<file path="config.mk">
export PLATFORM = ihp-sg13g2
export DESIGN_NAME = ifq_fetch_ctrl
export DESIGN_NICKNAME = d
export VERILOG_FILES = /design/src/rtl/ifq_pkg.sv /design/src/rtl/ifq_fetch_ctrl.sv
export SDC_FILE = /design/constraint.sdc
export NUM_CORES = 1
export LEC_CHECK = 0
export CAP_MARGIN = 5
export CORE_MARGIN = 25
export CORE_UTILIZATION = 66
export DETAILED_ROUTE_END_ITERATION = 6
export DONT_BUFFER_PORTS = 1
export PLACE_DENSITY = 0.87
export SYNTH_ARGS = -nofsm -noshare
export SYNTH_HDL_FRONTEND = slang
export SYNTH_SLANG_ARGS = --single-unit
</file>
<file path="constraint.sdc">
create_clock -name clk -period 1.62 [get_ports clk]
set_input_delay 0.162 -clock clk [delete_from_list [all_inputs] [get_ports clk]]
set_output_delay 0.162 -clock clk [all_outputs]
set_load 0.05 [all_outputs]
</file>
<file path="src/rtl/ifq_pkg.sv">
// ifq_pkg: definitions shared by the instruction fetch controller and the IFQ.
//   ifq_state_e          fetch controller FSM state encoding
//   LINE_BYTES           bytes per cache line (fetch address stride)
//   DEF_CACHE_LINE_WIDTH default line width in bits
//   DEF_ADDR_WIDTH       default byte-address width
package ifq_pkg;

  typedef enum logic [1:0] {
    S_IDLE = 2'd0,  // one cycle after reset before the first request
    S_REQ  = 2'd1,  // cache read outstanding, waiting for the line
    S_PUSH = 2'd2,  // line buffered, presenting it to the IFQ
    S_DROP = 2'd3   // a stale line is still in flight and must be discarded
  } ifq_state_e;

  localparam int LINE_BYTES           = 16;
  localparam int DEF_CACHE_LINE_WIDTH = 128;
  localparam int DEF_ADDR_WIDTH       = 32;

endpackage

</file>
<file path="src/rtl/ifq_fetch_ctrl.sv">
// ifq_fetch_ctrl: sequential instruction-line fetcher feeding the IFQ.
// Requests one cache line at a time, buffers the returned line and pushes it
// into the IFQ. A jump/branch redirect restarts fetching at the target line;
// the first line after a redirect is delivered with flush instead of a write.
//
// Ports
//   clk                 clock, all logic on the rising edge
//   rst                 synchronous active-low reset
//   Jmp_Branch_valid    redirect request (one-cycle pulse)
//   Jmp_Branch_address  redirect byte address
//   Cache_dout_valid    cache line returned this cycle
//   Cache_dout          returned cache line
//   fifo_full           IFQ cannot accept a write
//   Rd_en               cache read request
//   PC_out              line-aligned request address
//   fifo_write_en       push Data_in into the IFQ
//   flush               flush the IFQ and load Data_in as its entry 0
//   Jmp_Branch_Bits_2_3 word offset of the redirect target in the flushed line
//   Data_in             line presented to the IFQ
module ifq_fetch_ctrl
  import ifq_pkg::*;
#(
  parameter int                    CACHE_LINE_WIDTH = DEF_CACHE_LINE_WIDTH,
  parameter int                    ADDR_WIDTH       = DEF_ADDR_WIDTH,
  parameter logic [ADDR_WIDTH-1:0] RESET_PC         = '0
) (
  input  logic                        clk,
  input  logic                        rst,
  input  logic                        Jmp_Branch_valid,
  input  logic [ADDR_WIDTH-1:0]       Jmp_Branch_address,
  input  logic                        Cache_dout_valid,
  input  logic [CACHE_LINE_WIDTH-1:0] Cache_dout,
  input  logic                        fifo_full,
  output logic                        Rd_en,
  output logic [ADDR_WIDTH-1:0]       PC_out,
  output logic                        fifo_write_en,
  output logic                        flush,
  output logic [1:0]                  Jmp_Branch_Bits_2_3,
  output logic [CACHE_LINE_WIDTH-1:0] Data_in
);

  ifq_state_e                  state_reg, state_next;
  logic [ADDR_WIDTH-1:0]       pc_reg, pc_next;
  logic [CACHE_LINE_WIDTH-1:0] line_reg, line_next;
  logic [1:0]                  bits_reg, bits_next;
  logic                        flush_pending_reg, flush_pending_next;

  logic                        redirect;
  logic                        flush_int;
  logic                        write_int;
  logic [ADDR_WIDTH-1:0]       redirect_pc;

  // Only the line-aligned part and the word offset of the target are used.
  logic unused_addr_bits;
  assign unused_addr_bits = ^Jmp_Branch_address[1:0];

  assign redirect    = Jmp_Branch_valid && (state_reg != S_IDLE);
  assign redirect_pc = {Jmp_Branch_address[ADDR_WIDTH-1:4], 4'b0000};

  // A pending flush is delivered whether or not the IFQ is full, since the
  // flush empties it anyway; plain writes wait for space.
  assign flush_int = (state_reg == S_PUSH) && flush_pending_reg;
  assign write_int = (state_reg == S_PUSH) && !flush_pending_reg && !fifo_full;

  // Strobes are gated by rst so they are already low during the cycle in
  // which reset is being applied, not only after the reset edge.
  assign Rd_en               = rst && (state_reg == S_REQ);
  assign fifo_write_en       = rst && write_int;
  assign flush               = rst && flush_int;
  assign PC_out              = pc_reg;
  assign Jmp_Branch_Bits_2_3 = bits_reg;
  assign Data_in             = line_reg;

  always_comb begin
    state_next         = state_reg;
    pc_next            = pc_reg;
    line_next          = line_reg;
    bits_next          = bits_reg;
    flush_pending_next = flush_pending_reg;

    case (state_reg)
      S_IDLE: begin
        state_next = S_REQ;
      end
      S_REQ: begin
        if (redirect) begin
          // A line arriving together with the redirect is stale; if none
          // arrived yet, it is still in flight and must be dropped later.
          state_next = Cache_dout_valid ? S_REQ : S_DROP;
        end else if (Cache_dout_valid) begin
          line_next  = Cache_dout;
          state_next = S_PUSH;
        end
      end
      S_PUSH: begin
        if (redirect) begin
          // Any push driven this cycle stands; the buffer is abandoned.
          state_next = S_REQ;
        end else if (flush_int || write_int) begin
          pc_next            = pc_reg + ADDR_WIDTH'(LINE_BYTES);
          flush_pending_next = 1'b0;
          state_next         = S_REQ;
        end
      end
      S_DROP: begin
        // Once the stale line is consumed nothing is outstanding, so a
        // redirect in the same cycle simply retargets the new request.
        if (Cache_dout_valid) begin
          state_next = S_REQ;
        end
      end
      default: begin
        state_next = S_IDLE;
      end
    endcase

    // Redirect overrides any sequential PC advance; last redirect wins.
    if (redirect) begin
      pc_next            = redirect_pc;
      bits_next          = Jmp_Branch_address[3:2];
      flush_pending_next = 1'b1;
    end
  end

  always_ff @(posedge clk) begin
    if (!rst) begin
      state_reg         <= S_IDLE;
      pc_reg            <= RESET_PC;
      line_reg          <= '0;
      bits_reg          <= 2'b00;
      flush_pending_reg <= 1'b0;
    end else begin
      state_reg         <= state_next;
      pc_reg            <= pc_next;
      line_reg          <= line_next;
      bits_reg          <= bits_next;
      flush_pending_reg <= flush_pending_next;
    end
  end

endmodule

</file>
# ---- Word level (Yosys, flattened, before mapping)
# Cells that the tools add are included.
dict set report word_totals {
  out_inout_bits 165
  regBits 165
  inputBits 165
  word_cells 47
}
dict set report op_classes {
  add_sub_neg 1
  n_eq_ne 6
  n_reduce_logical 19
  muxes 13
  bitwise_logic 2
}
# cell count
set ops {}
lappend ops {{$mux 32} 3}
lappend ops {{$add 32x5->32 const B} 1}
lappend ops {{$mux 2} 6}
lappend ops {{$pmux 2 s4} 1}
lappend ops {{$logic_and 1x1->1} 7}
lappend ops {{$reduce_and 3->1} 2}
lappend ops {{$reduce_bool 2->1} 3}
lappend ops {{$eq 2x2->1 const B} 2}
lappend ops {{$reduce_and 2->1} 2}
lappend ops {{$mux 1} 3}
lappend ops {{$ne 3x2->1 const B} 1}
lappend ops {{$ne 3x3->1 const B} 1}
lappend ops {{$eq 2x1->1 const B} 1}
lappend ops {{$logic_not 1->1} 2}
lappend ops {{$logic_not 2->1} 1}
lappend ops {{$ne 2x2->1 const B} 1}
lappend ops {{$not 1->1} 2}
lappend ops {{$reduce_or 2->1} 1}
lappend ops {{$logic_or 1x1->1} 1}

# ---- Longest topological paths before layout
# Gate-level depths: netlist of run 1.
dict set report depth {
  word_depth 7
  ltp_mapped 8
  mapped_depth_nobuf 5
}

# ---- Worst setup path after synthesis of run 1
# Ideal clock, no wire load.
dict set report synth_timing {
  kind {in2out}
  start {in rst}
  end {out fifo_write_en}
  cell_stages 4
  required_ns 1.458
  t_arrival_ns 1.186
  setup_slack_ns 0.272
  n_path_buf 2
  cell_sequence {buf_1 inv_1 buf_1 nor4_1}
}
dict set report synth_via {
  elab_chain_len 1
}
# element line_no
set synth_lines {}
lappend synth_lines {{from (decl)} ifq_fetch_ctrl.sv:28} ;# input logic rst,
lappend synth_lines {{$logic_and 1x1->1} ifq_fetch_ctrl.sv:68} ;# assign fifo_write_en = rst && write_int;
lappend synth_lines {{to (decl)} ifq_fetch_ctrl.sv:36} ;# output logic fifo_write_en,
# No other way between the ends.

# ---- Worst setup path in the final report of run 1
dict set report layout_timing {
  start {reg state_reg[0]}
  end {reg line_reg[29] (netlist: Data_in[29])}
}
dict set report layout_via {
  elab_chain_len 4
  elab_cells_between_ends 5
  classes_between {1 x eq/ne; 1 x bitwise; 3 x reduce/logical}
}
# element line_no
set layout_lines {}
lappend layout_lines {{from (decl)} ifq_fetch_ctrl.sv:42} ;# ifq_state_e state_reg, state_next;
lappend layout_lines {{from (signal assigned)} ifq_fetch_ctrl.sv:133} ;# state_reg <= state_next;
lappend layout_lines {{$reduce_bool 2->1} ifq_fetch_ctrl.sv:57} ;# assign redirect = Jmp_Branch_valid && (state_reg != S_IDLE);
lappend layout_lines {{$logic_and 1x1->1} ifq_fetch_ctrl.sv:57}
lappend layout_lines {{$not 1->1 (no source line)} --}
lappend layout_lines {{$reduce_and 3->1 (no source line) (*)} --}
lappend layout_lines {{to (signal assigned)} ifq_fetch_ctrl.sv:135} ;# line_reg <= line_next;
lappend layout_lines {{to (decl)} ifq_fetch_ctrl.sv:44} ;# logic [CACHE_LINE_WIDTH-1:0] line_reg, line_next;
# Every way passes the cells marked *; elsewhere a longest branch is shown, timed or not.
# A chain may end at the register's enable or synchronous reset.

==> qor.yml, run 1 <==
power_and_ir_drop:
  power_mw: 11.6
  swShare: 0.230
  ir_drop_mv: 6.45
  power_leakage_nw: 268
  p_int_mw: 8.90
  power.density_mw_per_mm2: 597
  clock_power_share: 0.406
  pwr-share-comb: 0.086
  power_frac_seq: 0.508
  p_switching_mw: 2.66
final_layout:
  final_cells: 1227
  post-route-util: 0.962
  area_growth_pct: 40.6
  nets: 1392
  largest_reg_flops: 128
  drive_gt1_frac: 0.0636
synthesis:
  synthCells: 800
  syn_avg_cell_area_sq_um: 17.2
  netlist_area_sq_mm: 0.0138
  ys_warn_count: 1
  ys_ff_latch: 161
  synth_seq_area_share: 0.573
  yosysUniqueCellTypes: 29
floorplanning:
  tapCellCount: 0
  ios: 330
  initial_utilization: 0.684
  core_region_area_sq_mm: 0.0201
  die-area_sq_mm: 0.0378
  die_width_microns: 194
  fp-row-count: 37
  die_h_microns: 194
hold_path:
  hold_class: "input port to register"
clocking:
  cts.clk_slew.worst_paths_ns: 0.03
  worstSkewPairLatency_ns: 0.38
  htreeDepth: 5
  cts_tree: "done"
  cts-root-buf: "buf_8"
  numCtsBuffers: 49
  cts.sinks: 161
  clockBufferDepth: 3
critical_path:
  cp-start-kind: "register"
  r2r_slack_ns: -0.10
  crit_arrival_ns: 1.93
  endpoint_kind: "register"
  worstSetupPathType: "register to register"
  worstPathRequired_ns: 1.83
  cp_max_fo: 8
sta:
  timing.final.ws_setup_ns: -0.103
  hold_ws_ns: 0.0443
  tightest_slew_ns: 0.505
  fmax_mhz: 580
  slew_viol_final: 0
  hold_viol: 0
  setup_viol: 14
  period_needed_ns: 1.72
  fin_skew_ns: 0.0107
  drv_fanout: 1
  max_slew_margin: 0.798
  timing.final.crit_share: 1.06
drt:
  first_pass_iters: 5
  antenna_left: 0
  via_per_inst: 8.13
  num_vias: 9973
  wl_per_cell_microns: 58.3
  drt_iter0_markers: 2067
  wl_microns: 71500
  drc: 0
flow_run:
  maxCapViolCount: 0
place:
  dp.cells: 1011
  gp_congestion: 0.603
  dp_hpwl_microns: 28400
  post-place-ws_ns: 0.0745
  numPortBuffers: 0
global_route:
  grt_max_degree: 26
  grt_use_total: 0.188
  grt_overflow: 0
  grt_pass1_wl_microns: 77600
  antenna_found_initial: 1
  grt_pass1_vias: 8416
outcome:
  violations: "max-fanout violations, negative setup slack"
  status: "finished, violations left"
## path summary, 6_finish.rpt
path	from	endpoint	cells past startpoint
setup / recovery	state_reg[0]	Data_in[29]	7
hold / removal	Cache_dout_valid	state_reg[0]	3
setup reg to reg	state_reg[0]	Data_in[29]	7
hold reg to reg	flush_pending_reg	flush_pending_reg	2
## per-layer routing
| layer | GRT usage | part of all wire | vias to the layer above | wire length [microns] |
|---|---|---|---|---|
| Metal3 | 0.247 | 0.35 | 1660 | 25300 |
| Metal1 | - | - | 3457 | - |
| Metal4 | 0.0521 | 0.26 | 112 | 18600 |
| Metal5 | 0 | 0.0067 | - | 476 |
| Metal2 | 0.487 | 0.38 | 4744 | 27200 |
## cells in the mapped netlist
library cell,instances,area share
buf_8,3,0.0051
xnor2_1,25,0.026
and3_1,2,0.0018
buf_4,9,0.0095
nor2_1,5,0.0026
o21ai_1,30,0.020
buf_1,30,0.016
nor2b_1,2,0.0013
and4_1,3,0.0032
nand3_1,9,0.0059
buf_2,27,0.018
xor2_1,2,0.0021
nand2b_2,1,0.0011
nand2b_1,131,0.086
nor3_1,8,0.0053
or3_1,1,0.00092
nor2b_2,1,0.00092
and2_1,3,0.0020
tiehi,1,0.00053
inv_1,10,0.0040
nor4_2,14,0.022
dfrbpq_1,161,0.57
nand4_1,4,0.0032
a21oi_1,155,0.10
tielo,1,0.00053
or2_1,2,0.0013
a22oi_1,2,0.0016
nand2_1,154,0.081
nor4_1,4,0.0032
## layout by cell type, fill, tap and decap left out, types with 3 or more instances in the layout
cell	Yosys	layout
a21oi_1	155	155
and2_1	3	3
and4_1	3	3
buf_1	30	111
buf_16	0	16
buf_2	27	7
buf_8	3	34
dfrbpq_1	161	160
dlygate4sd3_1	0	161
inv_1	10	10
nand2_1	154	154
nand2b_1	131	131
nand3_1	9	9
nand4_1	4	4
nor2_1	5	5
nor3_1	8	7
nor4_1	4	4
nor4_2	14	14
o21ai_1	30	30
tiehi	1	161
tielo	1	4
xnor2_1	25	25
## kinds of logic after synthesis
logic type,synth area share
AOI/OAI and AO/OA,0.123
xor gates and xnor gates,0.0285
buffers and inverters,0.0522
DFF,0.573
other,0.00105
and+or+nand+nor,0.222
## timing repair
item,4_1_cts,5_1_grt
resized for setup,0,11
setup endpoints to repair,0,105
hold buffers,161,0
hold endpoints to repair,160,0
setup buffers,0,0
## critical path: stages, from the launching register on
cell and delay, ns:
dfrbpq_2 0.24, inv_2 0.10, nor3_2 0.18, buf_2 0.20, buf_1 0.21, buf_1 0.27, nand2_1 0.17, a21oi_1 0.18
## power by group through the flow
stage          Clock [mW]  Sequential, mW  Combinational (mW)
6_report             4.69            5.87               0.997
5_1_grt              4.72            5.88                1.01
3_3_place_gp            0            5.88               0.474
2_1_floorplan           0            5.93               0.325
3_5_place_dp            0            5.89               0.498
4_1_cts              4.26            5.85               0.769
## per-stage QoR
step / cell area [sq um] / TNS [ns]
floorplan: 15000 / 0
global placement: 15100 / 0
detailed placement: 15200 / 0
CTS: 19300 / 0
global route: 19400 / -0.510
finish: 19400 / -0.579
## final cells by class
type	count	area (sq um)
Timing Repair Buffer	282	3550
Antenna cell	1	5.44
Clock buffer	49	1500
Fill cell	287	771
Clock inverter	1	5.44
Sequential cell	161	7890
Multi-Input combinational cell	558	5160
Inverter	10	56.2
Tie cell	165	1200
Note: power is estimated with default switching activity, not from simulation.
==> run 2, diff against run 1 <==
--- a/config.mk
+++ b/config.mk
@@ -11,6 +11,7 @@
 export DETAILED_ROUTE_END_ITERATION = 6
 export DONT_BUFFER_PORTS = 1
 export PLACE_DENSITY = 0.87
+export SKIP_CTS_REPAIR_TIMING = 1
 export SYNTH_ARGS = -nofsm -noshare
 export SYNTH_HDL_FRONTEND = slang
 export SYNTH_SLANG_ARGS = --single-unit
==> qor.yml, run 2 (synthesis results as in run 1) <==
drt:
  wl_microns: 55500  # -22%
  metal4_wirelength_microns: 9690  # -48%
  wl_metal3_microns: 20600  # -18%
  num_vias: 8903  # -11%
  via_per_inst: 7.29  # -10%
  drt_iter0_markers: 1353  # -35%
  drt-metal2-wl_microns: 24900  # -8.3%
  drc: 0  # unchanged
  first_pass_iters: 5  # unchanged
  wl_per_cell_microns: 45.4  # -22%
  antenna_left: 0  # unchanged
critical_path:
  crit_arrival_ns: 1.94  # about the same
  worstSetupPathType: "register to register"
  r2r-start: "state_reg[0]"
  cp_slowest_cell: "dfrbpq_1"
  cp-start-kind: "register"
  reg2reg_depth: 9  # +2
  worstPathRequired_ns: 1.85  # +0.02 ns
  endpoint_kind: "register"
  r2r-end: "Data_in[103]"
  cp_slowest_stage_delay_ns: 0.26  # about the same
  startpoint: "state_reg[0]"
  path_cells: "inv_1 > nor3_1 > buf_2 > buf_2 > buf_2 > buf_1 > buf_2 > nand2_1 > a21oi_1"
  cp_max_fo: 8  # unchanged
  crit_path_frequent_cell: "buf_2"
  r2r_slack_ns: -0.09  # about the same
flow_run:
  maxCapViolCount: 0  # unchanged
final_layout:
  most-common-layout-cells: "161 x dfrbpq_1, 161 x tiehi, 161 x dlygate4sd3_1, 155 x a21oi_1, 154 x nand2_1"
  area_growth_pct: 40.1
  largest_reg_flops: 128  # unchanged
  antenna_cells: 0  # -1
  nets: 1388  # -0.29%
  final_cells: 1222  # -0.41%
  fin_area_sq_mm: 0.0193  # -0.37%
  drive_gt1_frac: 0.0589  # -0.00470
sta:
  fin_skew_ns: 0.00783  # -0.00292 ns
  max_slew_margin: 0.753  # -0.0459
  tightest_slew_ns: 0.620  # +0.115 ns
  hold_ws_ns: 0.0450  # +0.000734 ns
  slew_viol_final: 0  # unchanged
  hold_viol: 0  # unchanged
  timing.final.crit_share: 1.05  # -0.00891
  fin_setup_tns_ns: -0.306  # +0.273 ns
  drv_fanout: 2  # +1
  setup_viol: 4  # -10
  fmax_mhz: 585  # +0.84%
  period_needed_ns: 1.71  # -0.0144 ns
  timing.final.ws_setup_ns: -0.0889  # +0.0144 ns
clocking:
  numCtsBuffers: 49  # unchanged
  clockBufferDepth: 3  # unchanged
  cts.clk_slew.worst_paths_ns: 0.03  # about the same
  cts-root-buf: "buf_8"
  worstSkewPairLatency_ns: 0.37  # about the same
  cts_tree: "done"
  htreeDepth: 5  # unchanged
  cts.sinks: 161  # unchanged
power_and_ir_drop:
  power_leakage_nw: 267  # -0.31%
  power.density_mw_per_mm2: 580  # -2.8%
  power_mw: 11.2  # -3.1%
  ir_drop_mv: 8.57  # +33%
place:
  dp_hpwl_microns: 28400  # unchanged
  postPlaceCellArea_sq_mm: 0.0152  # unchanged
  gp_congestion: 0.603  # unchanged
  numPortBuffers: 0  # unchanged
  dp.cells: 1011  # unchanged
hold_path:
  min_from: "Cache_dout_valid"
  min_to: "state_reg[1]"
  hold_depth: 3  # unchanged
  hold_class: "input port to register"
global_route:
  grt_pass1_vias: 6428  # -24%
  antenna_found_initial: 0  # -1
  grt_use_total: 0.126  # -0.0621
  grt_pass1_wl_microns: 53300  # -31%
  grt_max_degree: 28  # +7.7%
  grt_overflow: 0  # unchanged
floorplanning:
  fp-row-count: 37  # unchanged
  tapCellCount: 0  # unchanged
  ios: 330  # unchanged
  die_width_microns: 194  # unchanged
  core_region_area_sq_mm: 0.0201  # unchanged
  initial_utilization: 0.684  # unchanged
  die_h_microns: 194  # unchanged
  die-area_sq_mm: 0.0378  # unchanged
outcome:
  status: "finished, violations left"
  violations: "max-fanout violations, negative setup slack"
[run 2: worst max-delay path by stage]
stage	end	slack [ns]	depth (start not counted)
floorplan	fifo_write_en	0.27	4
global placement	Data_in[113]	0.32	7
detailed placement	Data_in[59]	0.07	9
CTS	Data_in[102]	0.03	9
global route	Data_in[59]	-0.21	9
finish	Data_in[103]	-0.09	9
[run 2: layout make-up]
cell class | instances | area (sq um)
clock inverter | 1 | 5.44
inverter | 10 | 54.4
fill | 301 | 842
tie | 165 | 1200
clock buffer | 49 | 1500
timing repair buffer | 278 | 3500
sequential | 161 | 7890
multi-input combinational | 558 | 5150
[run 2: stage by stage]
step / util / setup slack (ns)
after CTS: 0.827 / 0.0305
after floorplan: - / 0.272
final: 0.958 / -0.0889
after detailed placement: 0.753 / 0.0745
after global placement: 0.752 / 0.317
after global routing: 0.958 / -0.213
[run 2: power by group]
group          switching (mW)  internal [mW]
registers               0.278           5.58
clock network            1.52           2.93
logic                   0.511          0.377
[run 2: routing by layer]
layer	up-vias	track usage	share of wire
Metal4	46	0.00757	0.17
Metal3	1095	0.185	0.37
Metal1	3452	-	-
Metal2	4310	0.330	0.45
Metal5	-	0	0.0046
[run 2: critical path: cells and delay by family (launching register included)]
| family | cells | cell delay (ns) |
|---|---|---|
| flops | 1 | 0.26 |
| compound gates | 1 | 0.11 |
| buf+inv | 6 | 0.94 |
| simple gates | 2 | 0.27 |
